`src/rtl/alpharetz_spi_peripheral.sv`:
```
// SPI target endpoint: oversamples the SPI pins on sys_clk, shifts LSB-first,
// hands received words out via rx_valid/rx_ack and takes tx words via tx_load.
module alpharetz_spi_peripheral #(
    parameter int SPI_DATA_WIDTH = 8,
    parameter bit CPOL           = 1'b0,
    parameter bit CPHA           = 1'b0,
    parameter int SYNC_STAGES    = 2
) (
    input  logic                      sys_clk,
    input  logic                      sync_rst,
    input  logic                      sys_clk_en,
    input  logic                      p_clk,
    input  logic                      p_sel_n,
    input  logic                      copi,
    output logic                      cipo,
    output logic                      cipo_oe,
    input  logic [SPI_DATA_WIDTH-1:0] tx_data,
    input  logic                      tx_load,
    output logic                      tx_ready,
    output logic [SPI_DATA_WIDTH-1:0] rx_data,
    output logic                      rx_valid,
    input  logic                      rx_ack,
    output logic                      rx_overrun,
    output logic                      busy
);

    localparam int CW = (SPI_DATA_WIDTH > 2) ? $clog2(SPI_DATA_WIDTH) : 1;
    localparam logic [CW-1:0] LAST = CW'(SPI_DATA_WIDTH - 1);

    typedef enum logic {IDLE = 1'b0, SHIFT = 1'b1} state_t;

    // [0] first sync flop, [SYNC_STAGES-1] synchronized value, [SYNC_STAGES] history
    logic [SYNC_STAGES:0] clk_sr, sel_sr, copi_sr;

    always_ff @(posedge sys_clk) begin
        if (sync_rst) begin
            clk_sr  <= {(SYNC_STAGES+1){CPOL}};
            sel_sr  <= '1;
            copi_sr <= '0;
        end else if (sys_clk_en) begin
            clk_sr  <= {clk_sr[SYNC_STAGES-1:0], p_clk};
            sel_sr  <= {sel_sr[SYNC_STAGES-1:0], p_sel_n};
            copi_sr <= {copi_sr[SYNC_STAGES-1:0], copi};
        end
    end

    logic clk_s, clk_h, sel_s, sel_h, copi_d;
    logic lead_edge, trail_edge, sel_fall, sel_rise, sample_edge, drive_edge;

    assign clk_s  = clk_sr[SYNC_STAGES-1];
    assign clk_h  = clk_sr[SYNC_STAGES];
    assign sel_s  = sel_sr[SYNC_STAGES-1];
    assign sel_h  = sel_sr[SYNC_STAGES];
    // copi settles half a p_clk period before the sample edge, so the value
    // from the cycle just before the edge was seen is the safest to take.
    assign copi_d = copi_sr[SYNC_STAGES];

    assign lead_edge   = (clk_h == CPOL) && (clk_s != CPOL);
    assign trail_edge  = (clk_h != CPOL) && (clk_s == CPOL);
    assign sel_fall    = sel_h && !sel_s;
    assign sel_rise    = !sel_h && sel_s;
    assign sample_edge = CPHA ? trail_edge : lead_edge;
    assign drive_edge  = CPHA ? lead_edge : trail_edge;

    state_t state, state_nxt;

    always_ff @(posedge sys_clk) begin
        if (sync_rst)
            state <= IDLE;
        else if (sys_clk_en)
            state <= state_nxt;
    end

    always_comb begin
        state_nxt = state;
        case (state)
            IDLE:    if (sel_fall) state_nxt = SHIFT;
            SHIFT:   if (sel_rise) state_nxt = IDLE;
            default: state_nxt = IDLE;
        endcase
    end

    logic do_enter, do_abort, do_sample, do_drive;

    always_comb begin
        do_enter  = 1'b0;
        do_abort  = 1'b0;
        do_sample = 1'b0;
        do_drive  = 1'b0;
        case (state)
            IDLE: do_enter = sel_fall;
            SHIFT: begin
                if (sel_rise) begin
                    do_abort = 1'b1;
                end else begin
                    do_sample = sample_edge;
                    do_drive  = drive_edge;
                end
            end
            default: ;
        endcase
    end

    assign busy     = (state == SHIFT);
    assign tx_ready = sel_s;

    logic [SPI_DATA_WIDTH-1:0] tx_buf, shreg;
    logic [CW-1:0]             bit_cnt;
    logic                      done_q;

    always_ff @(posedge sys_clk) begin
        if (sync_rst) begin
            tx_buf     <= '0;
            shreg      <= '0;
            bit_cnt    <= '0;
            done_q     <= 1'b0;
            cipo       <= 1'b0;
            cipo_oe    <= 1'b0;
            rx_data    <= '0;
            rx_valid   <= 1'b0;
            rx_overrun <= 1'b0;
        end else if (sys_clk_en) begin
            done_q <= do_sample && (bit_cnt == LAST);

            if (tx_load && tx_ready)
                tx_buf <= tx_data;

            if (do_enter) begin
                shreg   <= tx_buf;
                tx_buf  <= '0;
                cipo_oe <= 1'b1;
                bit_cnt <= '0;
                if (!CPHA)
                    cipo <= tx_buf[0];
            end

            if (do_abort) begin
                bit_cnt <= '0;
                cipo_oe <= 1'b0;
                cipo    <= 1'b0;
            end

            if (do_drive)
                cipo <= shreg[0];

            if (do_sample) begin
                shreg   <= {copi_d, shreg[SPI_DATA_WIDTH-1:1]};
                bit_cnt <= (bit_cnt == LAST) ? '0 : bit_cnt + 1'b1;
            end

            // Word complete: publish it and queue the next tx word (zero if not reloaded).
            if (done_q) begin
                rx_data <= shreg;
                shreg   <= tx_buf;
                tx_buf  <= '0;
            end

            if (done_q)
                rx_valid <= 1'b1;
            else if (rx_ack)
                rx_valid <= 1'b0;

            if (done_q && rx_valid && !rx_ack)
                rx_overrun <= 1'b1;
        end
    end

endmodule
```
`config.mk`:
```
export PLATFORM = ihp-sg13g2
export DESIGN_NAME = alpharetz_spi_peripheral
export DESIGN_NICKNAME = d
export VERILOG_FILES = /design/src/rtl/alpharetz_spi_peripheral.sv
export SDC_FILE = /design/constraint.sdc
export NUM_CORES = 1
export LEC_CHECK = 0
export ABC_AREA = 1
export CORE_MARGIN = 35
export CORE_UTILIZATION = 50
export DETAILED_ROUTE_END_ITERATION = 8
export DONT_BUFFER_PORTS = 1
export PLACE_DENSITY = 0.74
export SYNTH_ARGS = -nofsm -noshare
export SYNTH_HDL_FRONTEND = slang
export SYNTH_SLANG_ARGS = --single-unit
```
`constraint.sdc`:
```
create_clock -name sys_clk -period 1.2 [get_ports sys_clk]
set_input_delay 0.18 -clock sys_clk [delete_from_list [all_inputs] [get_ports sys_clk]]
set_output_delay 0.18 -clock sys_clk [all_outputs]
set_load 0.02 [all_outputs]
```
### Word level (Yosys, flattened, before mapping)

Index checks and enable logic that the tools add are counted.
W data, S select, Z words.

| operators by class | value |
|---|---|
| add/subtract/negate cells | 1 |
| equality and inequality tests | 1 |
| muxes and demuxes | 27 |
| bitwise operators | 3 |
| reduce and logical (&&, ||, !) cells | 25 |

Operators with widths:

| cell | number |
|---|---|
| $mux W8 | 6 |
| $mux W1 | 16 |
| $reduce_and A2 Y1 | 8 |
| $mux W3 | 4 |
| $reduce_bool A3 Y1 | 4 |
| $logic_and A1 B1 Y1 | 8 |
| $reduce_bool A2 Y1 | 2 |
| $add A3 B1 Y3 const B | 1 |
| $eq A3 B3 Y1 const B | 1 |
| $logic_not A1 Y1 | 3 |
| $not A1 Y1 | 3 |
| $pmux W1 S2 | 1 |

| word-level totals | value |
|---|---|
| flip-flop bits (word level) | 42 |
| output and inout bits | 14 |

### Depth between registers and ports, before layout

Gate-level depths: netlist of run 1.

| logic depth | value |
|---|---|
| depth after elaboration | 6 |
| depth in mapped cells | 8 |
| mapped depth without buffers | 8 |

### Worst setup path before layout of run 1

No wires, ideal clock.

| timing path | value |
|---|---|
| path kind | register -> register |
| from | reg state, in the netlist busy |
| to | reg shreg[0] |
| setup time | 0.120 ns |
| data arrival time | 0.838 ns |
| setup slack | 0.242 ns |
| stages on the path, launching flop included | 8 |
| clock period less this slack | 0.958 ns |
| cells stage by stage | dfrbpq_1 > inv_1 > a21oi_2 > nand3_1 > buf_4 > nand3_1 > nand2_1 > nor2_1 |

| on the way | value |
|---|---|
| longest elaborated chain between the ends | 3 |

Ends and longest elaborated chain:

| item | RTL line | RTL |
|---|---|---|
| from (decl) | 65 | `state_t state, state_nxt;` |
| from (signal assigned) | 71 | `state <= state_nxt;` |
| $mux W1 | 90 | `case (state)` |
| $reduce_bool A3 Y1 (no line) or $mux W8 (tied branches) | -- |  |
| $reduce_and A2 Y1 (no line) or $mux W8 (tied branches) | -- |  |
| to (signal assigned) | 129 | `shreg <= tx_buf;` |
| to (signal assigned) | 147 | `shreg <= {copi_d, shreg[SPI_DATA_WIDTH-1:1]};` |
| to (signal assigned) | 154 | `shreg <= tx_buf;` |
| to (decl) | 107 | `logic [SPI_DATA_WIDTH-1:0] tx_buf, shreg;` |

Parallel ways exist; a longest one is shown, timed or not.
A chain may end at the register's enable or synchronous reset.

### Worst setup path in the final report of run 1

| timing path | value |
|---|---|
| from | reg sel_sr[2] |
| to | reg shreg[3] |

| on the way | value |
|---|---|
| longest elaborated chain between the ends | 6 |

Ends and longest elaborated chain:

| item | RTL line | RTL |
|---|---|---|
| from (decl) | 33 | `logic [SYNC_STAGES:0] clk_sr, sel_sr, copi_sr;` |
| from (signal assigned) | 42 | `sel_sr <= {sel_sr[SYNC_STAGES-1:0], p_sel_n};` |
| $logic_not A1 Y1 | 61 | `assign sel_rise = !sel_h && sel_s;` |
| $logic_and A1 B1 Y1 | 61 |  |
| $mux W1 | 93 | `if (sel_rise) begin` |
| $mux W1 | 90 |  |
| $reduce_bool A3 Y1 (no line) or $mux W8 (tied branches) | -- |  |
| $reduce_and A2 Y1 (no line) or $mux W8 (tied branches) | -- |  |

Parallel ways exist; a longest one is shown, timed or not.

==> results of run 1 <==
-- path summary, 6_finish.rpt --
kind / from / to / slack [ns] / cells after the start
max: sel_sr[2] / shreg[3] / 0.13 / 8
min: sys_clk_en / clk_sr[0] / 0.02 / 1
max reg2reg: sel_sr[2] / shreg[3] / 0.13 / 8
min reg2reg: copi_sr[1] / copi_sr[2] / 0.30 / 2
-- sequential cells by signal (all words and copies together), names as in the netlist, 3 cells and up --
| signal | cells |
|---|---|
| clk_sr | 3 |
| bit_cnt | 3 |
| shreg | 8 |
| copi_sr | 3 |
| rx_data | 8 |
| tx_buf | 8 |
| sel_sr | 3 |
-- stage by stage --
| step | hold slack [ns] | worst slack [ns] | area, um2 | util |
|---|---|---|---|---|
| finish | 0.02075 | 0.1333 | 4353 | 0.6058 |
| global placement | 0.2456 | 0.1471 | 4091 | 0.5694 |
| detailed placement | 0.2494 | 0.1615 | 4091 | 0.5694 |
| floorplan | 0.2697 | 0.2422 | 4066 | - |
| global route | 0.02381 | 0.02456 | 4353 | 0.6058 |
| CTS | 0.0007332 | 0.1389 | 4336 | 0.6035 |
-- cell usage after synthesis, drive strengths merged --
cell and number:
nor2 15, tiehi 1, nand2 51, buf 10
nor3 1, nand2b 3, a21oi 35, o21ai 19
nand3 27, nor2b 10, inv 27, dfrbpq 42
nand4 8
-- critical path, stage by stage, from the launching register on --
cell	delay [ns]
dfrbpq_1	0.20
inv_1	0.07
a21oi_2	0.13
nand3_1	0.11
buf_1	0.16
buf_1	0.11
nand3_1	0.04
nand2_1	0.05
nor2_1	0.06
-- metal layers --
layer   track usage  routed length, um
Metal4            0                 59
Metal2      0.09467               3521
Metal5            0                  0
Metal3      0.06618               3355
-- cell type report --
cell class,count,area share
clock inverters,6,0.007503
clock buffers,9,0.03001
inverters,27,0.03585
tie cells,42,0.07003
multi-input cells,169,0.3347
repair buffers,22,0.04919
flip-flops and latches,42,0.4727
-- what timing repair did --
action / in CTS / in global routing
setup buffers: 0 / 0
hold endpoints to repair: 4 / 2
hold buffers: 5 / 1
-- power by group --
group | internal [uW] | total, uW | switching (uW)
Clock | 290 | 614 | 324
Sequential | 1940 | 1960 | 20.2
Combinational | 53.4 | 152 | 98.9
Total | 2280 | 2720 | 443
-- cell families (layout without fill, tap and decap cells) --
family,after synthesis,in the layout,share of synthesized area
buffers and inverters,37,64,0.06548
other,1,42,0.001926
flip-flops,42,42,0.5460
AO/OA/AOI/OAI,54,54,0.1329
AND/OR/NAND/NOR,115,115,0.2537
==> out/results.txt, run 1 <==
Status: complete, no violations
WP data required: 1.31 ns
Die Ht: 156.8 um
Slew Limit Fails: 0
CTS H-tree lvls: 3
Core ar.: 7185 um2
Die width: 156.8 um
Total GRT Usage: 0.03949
Num tapcells: 0
Layout cell share with drive strength beyond 1: 0.05994
DRT iter0 DRCs: 108
DRC violations left: 0
Max clock buf depth: 2
CP max FO: 8
Layout fillers: 397
Startpoint types: register
Final worst-path cycle share: 0.8889
Post-Syn Instances: 249
Synth cell types: 21
Worst Hold Class: in2reg
Diode count: 0
DRT antenna net count: 0
FP Rows: 22
Cts repair resizes: 0
Pin count of the biggest net entering global routing: 21
Worst Setup End Kind: register
I/O pin count: 30
Final wirelength: 6.936 mm
Post-DP HPWL: 4.977 mm
DR pass1 iterations: 4
Final setup fails: 0
Max-fanout violation count: 0
Fmax: 937.5 MHz
Avg Inst Size Synth: 15.13 um2
Kind of critical path: reg2reg
Root Buffer: buf_4
Worst slew pin tran: 0.2682 ns
Max VDD drop: 5406 uV
Clock buffer count from CTS: 9
Initial antenna violation count: 0
Commonest non-fill, non-tap cell in the layout: nand2_1
Synth Register Bits: 42
Grt ovf: 0
Final TNS setup: 0 ns
Cell Area, Synth: 3769 um2
Vias: 1677
Tot Pwr: 2724 uW
Area grow syn2layout: 15.50%
Relative slew slack: 0.8930
Nets: 329
Initial Utilization: 0.5245
Area contributors post-synth: dfrbpq_1 55%, nand2_1 9.2%, a21oi_1 7.9%, nand3_1 6.5%, o21ai_1 4.6%
DR vias/cell: 5.290
Leading area contributor after synthesis: dfrbpq_1
RSZ-0062 raised after global routing: no
I/O Buffers: 0
Clk slew on worst S/H paths: 0.05 ns
Synth top area share: 0.5460
FF+latch area: 2058 um2
Skew-Pair Late Insertion Delay: 0.23 ns
Placed Cells: 296
Lkg Pwr: 0.1901 uW
Seq/Total Area, Yosys: 0.5460
Number of global-route vias before repair: 1687
WL/cell: 21.88 um
Commonest cells after routing, fill and taps aside: 48 x nand2_1, 42 x dfrbpq_1, 42 x tiehi
Pwr dens: 625.8 nW/um2
First-pass GRT wire length: 10.57 mm
Yosys Warn Count: 1
Die area: 24590 um2
Max-cap viol count: 0
Multi-input combinational cell area: 1457 um2
Fin crit period: 1.067 ns
CTS sink cnt: 42
Final hold violations: 0
CTS tree: done
Clk_skew: 0.008013 ns
Layout Cells excl Fill: 317
Critical path arrival: 1.18 ns
Final Wtd Congestion: 0.4946
Power figures use the tool's default switching activity.
==> run 2, diff against run 1 <==
Settings changed: ABC_AREA 1 to default, MAX_ROUTING_LAYER from default to Metal4.
==> out/results.txt, run 2 <==
Worst Hold Class: in2reg (unchanged)
I/O Buffers: 0 (unchanged)
CTS tree: done (unchanged)
First-pass GRT wire length: 9.612 mm (was 10.57 mm)
Synth cell types: 29 (was 21)
Slew Limit Fails: 0 (unchanged)
DRC violations left: 0 (unchanged)
Max clock buf depth: 2 (unchanged)
Area contributors post-synth: dfrbpq_1 54%, nand2_1 10%, a21oi_1 6.7%, a221oi_1 4.6%, o21ai_1 3.4% (was dfrbpq_1 55%, nand2_1 9.2%, a21oi_1 7.9%, nand3_1 6.5%, o21ai_1 4.6%)
Yosys Warn Count: 1 (unchanged)
Worst Setup End Kind: register (unchanged)
Worst hold stages: 1 (unchanged)
Clk slew on worst S/H paths: 0.05 ns (about the same)
Max-cap viol count: 0 (unchanged)
Vias: 1600 (was 1677)
Core ar.: 7225 um2 (was 7185 um2)
CTS sink cnt: 42 (unchanged)
Kind of critical path: reg2reg (unchanged)
Min-delay src: sync_rst (was sys_clk_en)
Die Ht: 157.1 um (was 156.8 um)
Worst slew pin tran: 0.2350 ns (was 0.2682 ns)
Status: finished, violations left (was complete, no violations)
Most frequent cell after synthesis: nand2_1 (unchanged)
Max VDD drop: 8943 uV (was 5406 uV)
Final hold violations: 0 (unchanged)
Clock buffer count from CTS: 9 (unchanged)
Layout fillers: 406 (was 397)
Biggest regs: rx_data x8, shreg x8, tx_buf x8 (unchanged)
Startpoint types: register (unchanged)
Failing checks: max-fanout violations
Diode count: 0 (unchanged)
Post-synth top cells: 52 x nand2_1, 42 x dfrbpq_1, 28 x a21oi_1 (was 48 x nand2_1, 42 x dfrbpq_1, 33 x a21oi_1)
Number of global-route vias before repair: 1507 (was 1687)
Fin crit period: 1.104 ns (was 1.067 ns)
Num tapcells: 0 (unchanged)
Commonest register cell after synthesis: dfrbpq_1 (unchanged)
WP data required: 1.28 ns (was 1.31 ns)
Layout cell share with drive strength beyond 1: 0.05735 (was 0.05994)
Seq/Total Area, Yosys: 0.5429 (was 0.5460)
Final wirelength: 6.486 mm (was 6.936 mm)
Post-DP HPWL: 4.950 mm (was 4.977 mm)
Final Wtd Congestion: 0.5959 (was 0.4946)
DR pass1 iterations: 4 (unchanged)
Tot Pwr: 2646 uW (was 2724 uW)
Initial Utilization: 0.5246 (was 0.5245)
Leading area contributor after synthesis: dfrbpq_1 (unchanged)
DRT iter0 DRCs: 109 (was 108)
Grt ovf: 0 (unchanged)
Flop-to-flop setup slack: 0.1 ns (was 0.13 ns)
Pwr dens: 635.8 nW/um2 (was 625.8 nW/um2)
Synth Register Bits: 42 (unchanged)
Skew-Pair Late Insertion Delay: 0.22 ns (was 0.23 ns)
Final setup fails: 0 (unchanged)
Commonest cells after routing, fill and taps aside: 52 x nand2_1, 42 x dfrbpq_1, 42 x tiehi (was 48 x nand2_1, 42 x dfrbpq_1, 42 x tiehi)
Clk_skew: 0.004896 ns (was 0.008013 ns)
Final TNS setup: 0 ns (unchanged)
Post-Place Cell Area: 3966 um2 (was 4091 um2)
Commonest non-fill, non-tap cell in the layout: nand2_1 (unchanged)
WL/cell: 23.25 um (was 21.88 um)
Design area: 4162 um2 (was 4353 um2)
CP max FO: 7 (was 8)
Critical path arrival: 1.18 ns (about the same)
Max-fanout violation count: 1 (was 0)
RSZ-0062 raised after global routing: no (unchanged)
Avg Inst Size Synth: 16.92 um2 (was 15.13 um2)
Area grow syn2layout: 9.813% (was 15.50%)
Fmax: 905.9 MHz (was 937.5 MHz)
Pin count of the biggest net entering global routing: 44 (was 21)
Nets: 291 (was 329)
FP Rows: 22 (unchanged)
Reg2reg start: busy (was sel_sr[2])
Hold Crit Endpoint: tx_buf[1] (was clk_sr[0])
Root Buffer: buf_4 (unchanged)
Initial antenna violation count: 0 (unchanged)
Path depth of the worst reg2reg path: 6 (was 8)
Relative slew slack: 0.9063 (was 0.8930)
Placed Cells: 261 (was 296)
Lkg Pwr: 0.2030 uW (was 0.1901 uW)
Final worst-path cycle share: 0.9199 (was 0.8889)
Synth top area share: 0.5429 (was 0.5460)
Die width: 157.1 um (was 156.8 um)
I/O pin count: 30 (unchanged)
DR vias/cell: 5.735 (was 5.290)
DRT antenna net count: 0 (unchanged)
Total GRT Usage: 0.04923 (was 0.03949)
Die area: 24670 um2 (was 24590 um2)
Post-Syn Instances: 224 (was 249)
Reg2Reg Capture Point: shreg[1] (was shreg[3])
CTS H-tree lvls: 3 (unchanged)
Cell Area, Synth: 3790 um2 (was 3769 um2)
Layout Cells excl Fill: 279 (was 317)
## run 2: cell count changes after synthesis, sizes merged, moves of 3 or more
cell    before  now
nand3       27    2
inv         27   13
a221oi       0   12
nor2        15    3
a22oi        0    8
nand4        8    0
a21oi       35   29
buf         10   16
o21ai       19   14
nor2b       10    6
or3          0    4
and2         0    3
nor3         1    4
## run 2: layer usage
layer	track usage	vias to the layer above	wire length, um
Metal4	0	0	212
Metal3	0.05524	34	2788
Metal2	0.09088	699	3485
Metal1	-	867	-
Metal5	-	-	0
## run 2: worst max path at each step
stage / start / to / slack (ns) / cells after the start
3_5_place_dp: sel_sr[1] / shreg[5] / 0.05 / 5
2_1_floorplan: sel_sr[1] / shreg[0] / 0.16 / 6
6_report: busy / shreg[1] / 0.1 / 6
4_1_cts: sel_sr[1] / shreg[1] / 0.03 / 5
3_3_place_gp: sel_sr[1] / shreg[4] / 0.11 / 5
5_1_grt: busy / shreg[4] / 0.02 / 6
## run 2: power breakdown
group / switching (uW) / internal (uW)
sequential: 20.9 / 1920
clock: 309 / 290
combinational: 63.6 / 39.3
## run 2: stage by stage
stage	setup WS (ns)	util	hold slack, ns
after floorplan	0.1610	-	0.2732
after global placement	0.1102	0.5490	0.2532
after detailed placement	0.05119	0.5490	0.2554
after CTS	0.03199	0.5716	0.005976
after global routing	0.02190	0.5761	0.005732
final	0.09606	0.5761	0.01355
## run 2: cell families after synthesis
| group | synth area share |
|---|---|
| buf+inv | 0.07373 |
| mux | 0.009575 |
| flops | 0.5429 |
| compound gates | 0.1766 |
| simple gates | 0.1953 |
| other cells | 0.001915 |
## run 2: what timing repair did
item	in CTS	in global routing
setup endpoints to repair	0	6
endpoints found under the hold margin	0	9
setup buffers	0	2
resized for setup	0	1
hold buffers	0	1
## run 2: layout make-up
cell class                 count  area [um2]  share of cell area
clock buffer                   9       130.6             0.03139
clock inverter                 6       32.66            0.007847
inverter                      13       70.76             0.01700
multi-input combinational    152        1446              0.3474
sequential                    42        2058              0.4943
tie                           42       304.8             0.07323
timing repair buffer          15       119.8             0.02877
## run 2: critical path, cell delays in order, from the launching register on
cell and delay [ns]:
dfrbpq_1 0.25, buf_1 0.14, nor2b_1 0.06, a21oi_2 0.11, buf_1 0.16, a22oi_1 0.10
a221oi_1 0.14
==> run 3, diff against run 2 <==
Settings changed: CTS_BUF_LIST from default to sg13g2_buf_8.
==> out/results.txt, run 3 (synthesis gave the netlist of run 2 again) <==
Core ar.: 7225 um2 (unchanged)
Crit-path cells: buf_1 > nor2b_1 > a21oi_2 > buf_1 > a22oi_1 > a221oi_1 (unchanged)
Vias: 1597 (was 1600)
Metal2 wire length: 3.572 mm (was 3.485 mm)
Setup WS pre-CTS: 0.05119 ns (unchanged)
Post-cts hold buffer count: 0 (unchanged)
Commonest non-fill, non-tap cell in the layout: nand2_1 (unchanged)
DR WL Metal3: 2.798 mm (was 2.788 mm)
Max-cap viol count: 0 (unchanged)
Status: complete, no violations (was finished, violations left)
Max VDD drop: 11680 uV (was 8943 uV)
Die area: 24670 um2 (unchanged)
CP max FO: 7 (unchanged)
Clk_skew: 0.002227 ns (was 0.004896 ns)
Final Wtd Congestion: 0.5959 (unchanged)
Final wirelength: 6.508 mm (was 6.486 mm)
DRC violations left: 0 (unchanged)
Final hold violations: 0 (unchanged)
Kind of critical path: reg2reg (unchanged)
Biggest regs: rx_data x8, shreg x8, tx_buf x8 (unchanged)
Diode count: 0 (unchanged)
I/O pin count: 30 (unchanged)
CTS sink cnt: 42 (unchanged)
Reg2Reg Capture Point: shreg[2] (was shreg[1])
Metal2 Use GR: 0.09560 (was 0.09088)
Worst path slowest cell: dfrbpq_1 (unchanged)
Clk pwr share: 0.313 (was 0.227)
FF+latch area: 2058 um2 (unchanged)
I/O Buffers: 0 (unchanged)
Critical path endpoint: shreg[2] (was shreg[1])
Switching Fraction: 0.1506 (was 0.1487)
Fin crit period: 1.101 ns (was 1.104 ns)
Flop-to-flop setup slack: 0.1 ns (about the same)
Clock buffer count from CTS: 9 (unchanged)
Number of global-route vias before repair: 1506 (was 1507)
Critical Path Start: busy (unchanged)
Setup slack after layout: 0.09868 ns (was 0.09606 ns)
Worst Setup End Kind: register (unchanged)
Commonest cells after routing, fill and taps aside: 52 x nand2_1, 42 x dfrbpq_1, 42 x tiehi (unchanged)
Max-fanout violation count: 0 (was 1)
RSZ-0062 raised after global routing: no (unchanged)
Pwr dens: 705.5 nW/um2 (was 635.8 nW/um2)
Root Buffer: buf_8 (was buf_4)
Max clock buf depth: 2 (unchanged)
First-pass GRT wire length: 9.691 mm (was 9.612 mm)
Nets: 290 (was 291)
Critical path arrival: 1.13 ns (was 1.18 ns)
Area grow syn2layout: 11.54% (was 9.813%)
Pin count of the biggest net entering global routing: 44 (unchanged)
Num tapcells: 0 (unchanged)
Final TNS setup: 0 ns (unchanged)
WP data required: 1.23 ns (was 1.28 ns)
CTS tree: done (unchanged)
Multi-input combinational cell area: 1446 um2 (unchanged)
Most Frequent Cell on Critical Path: buf_1 (unchanged)
Worst Hold Class: in2reg (unchanged)
WL Metal4: 137 um (was 212 um)
Skew-Pair Late Insertion Delay: 0.17 ns (was 0.22 ns)
Worst slew pin tran: 0.2286 ns (was 0.2350 ns)
Total GRT Usage: 0.05024 (was 0.04923)
Metal3 Resource Use GR: 0.05409 (was 0.05524)
Grt ovf: 0 (unchanged)
Layout cell share with drive strength beyond 1: 0.05755 (was 0.05735)
P_sw: 449.2 uW (was 393.4 uW)
Part of the power in registers: 0.654 (was 0.735)
Gr busiest metal: Metal2 (unchanged)
Int Pwr: 2533 uW (was 2253 uW)
Layout fillers: 395 (was 406)
CTS H-tree lvls: 3 (unchanged)
Initial Utilization: 0.5246 (unchanged)
Slowest cell delay on critical path: 0.24 ns (was 0.25 ns)
Final worst-path cycle share: 0.9178 (was 0.9199)
Path depth of the worst reg2reg path: 6 (unchanged)
DRT iter0 DRCs: 81 (was 109)
DRT antenna net count: 0 (unchanged)
Comb pwr share: 0.033 (was 0.039)
Startpoint types: register (unchanged)
Die width: 157.1 um (unchanged)
WL/cell: 23.41 um (was 23.25 um)
FP Rows: 22 (unchanged)
Relative slew slack: 0.9088 (was 0.9063)
Final setup fails: 0 (unchanged)
Initial antenna violation count: 0 (unchanged)
Clk slew on worst S/H paths: 0.03 ns (was 0.05 ns)
Lkg Pwr: 0.2030 uW (about the same)
Fmax: 908.0 MHz (was 905.9 MHz)
Die Ht: 157.1 um (unchanged)
Post-DP HPWL: 4.950 mm (unchanged)
GRT Metal4 Usage: 0 (unchanged)
DR vias/cell: 5.745 (was 5.735)
DR pass1 iterations: 4 (unchanged)
Reg2reg start: busy (unchanged)
Slew Limit Fails: 0 (unchanged)
==> run 3: routing by layer <==
metal | part of all wire | up-vias
Metal5 | 0 | -
Metal4 | 0.021 | 0
Metal3 | 0.43 | 26
Metal2 | 0.55 | 706
Metal1 | - | 865
==> run 3: final cells by class <==
type,instances,area share
Timing Repair Buffer,14,0.02446
Multi-Input combinational cell,152,0.3421
Inverter,13,0.01674
Clock buffer,9,0.05021
Sequential cell,42,0.4867
Clock inverter,6,0.007725
Tie cell,42,0.07210
==> run 3: how the worst min path moves through the flow <==
stage              from         end  cells after the start
2_1_floorplan  shreg[0]  rx_data[0]                      2
3_5_place_dp   sync_rst   clk_sr[0]                      1
3_3_place_gp   sync_rst   tx_buf[7]                      1
5_1_grt        sync_rst   clk_sr[0]                      1
4_1_cts        sync_rst   clk_sr[1]                      1
6_report       sync_rst   tx_buf[0]                      1
==> run 3: worst max-delay path, delay by kind of cell (launching register included) <==
kind | cells | cell delay [ns]
compound gates | 3 | 0.36
simple gates | 1 | 0.06
flops | 1 | 0.24
buf+inv | 2 | 0.31
==> run 3: power groups by stage <==
stage,Combinational [uW],Sequential (uW),Clock [uW]
finish,98.4,1950,933
global route,110,1950,1010
CTS,94.2,1950,959
detailed placement,93.9,1970,0
global placement,92.0,1970,0
floorplan,99.5,1960,0
==> run 3: per-stage QoR <==
step / utilization / instances / power (uW) / hold WS (ns) / cell area (um2)
after floorplan: - / 265 / 2061 / 0.2732 / 4088
after global placement: 0.5490 / 261 / 2060 / 0.2532 / 3966
after detailed placement: 0.5490 / 261 / 2063 / 0.2554 / 3966
after CTS: 0.5829 / 276 / 3006 / 0.06544 / 4211
after global routing: 0.5851 / 278 / 3075 / 0.05719 / 4228
final: 0.5851 / 278 / 2983 / 0.05909 / 4228
==> run 3: timing repair <==
action | in CTS | in global routing
endpoints found under the setup margin | 0 | 6
setup buffers | 0 | 2
gates resized for setup | 0 | 1
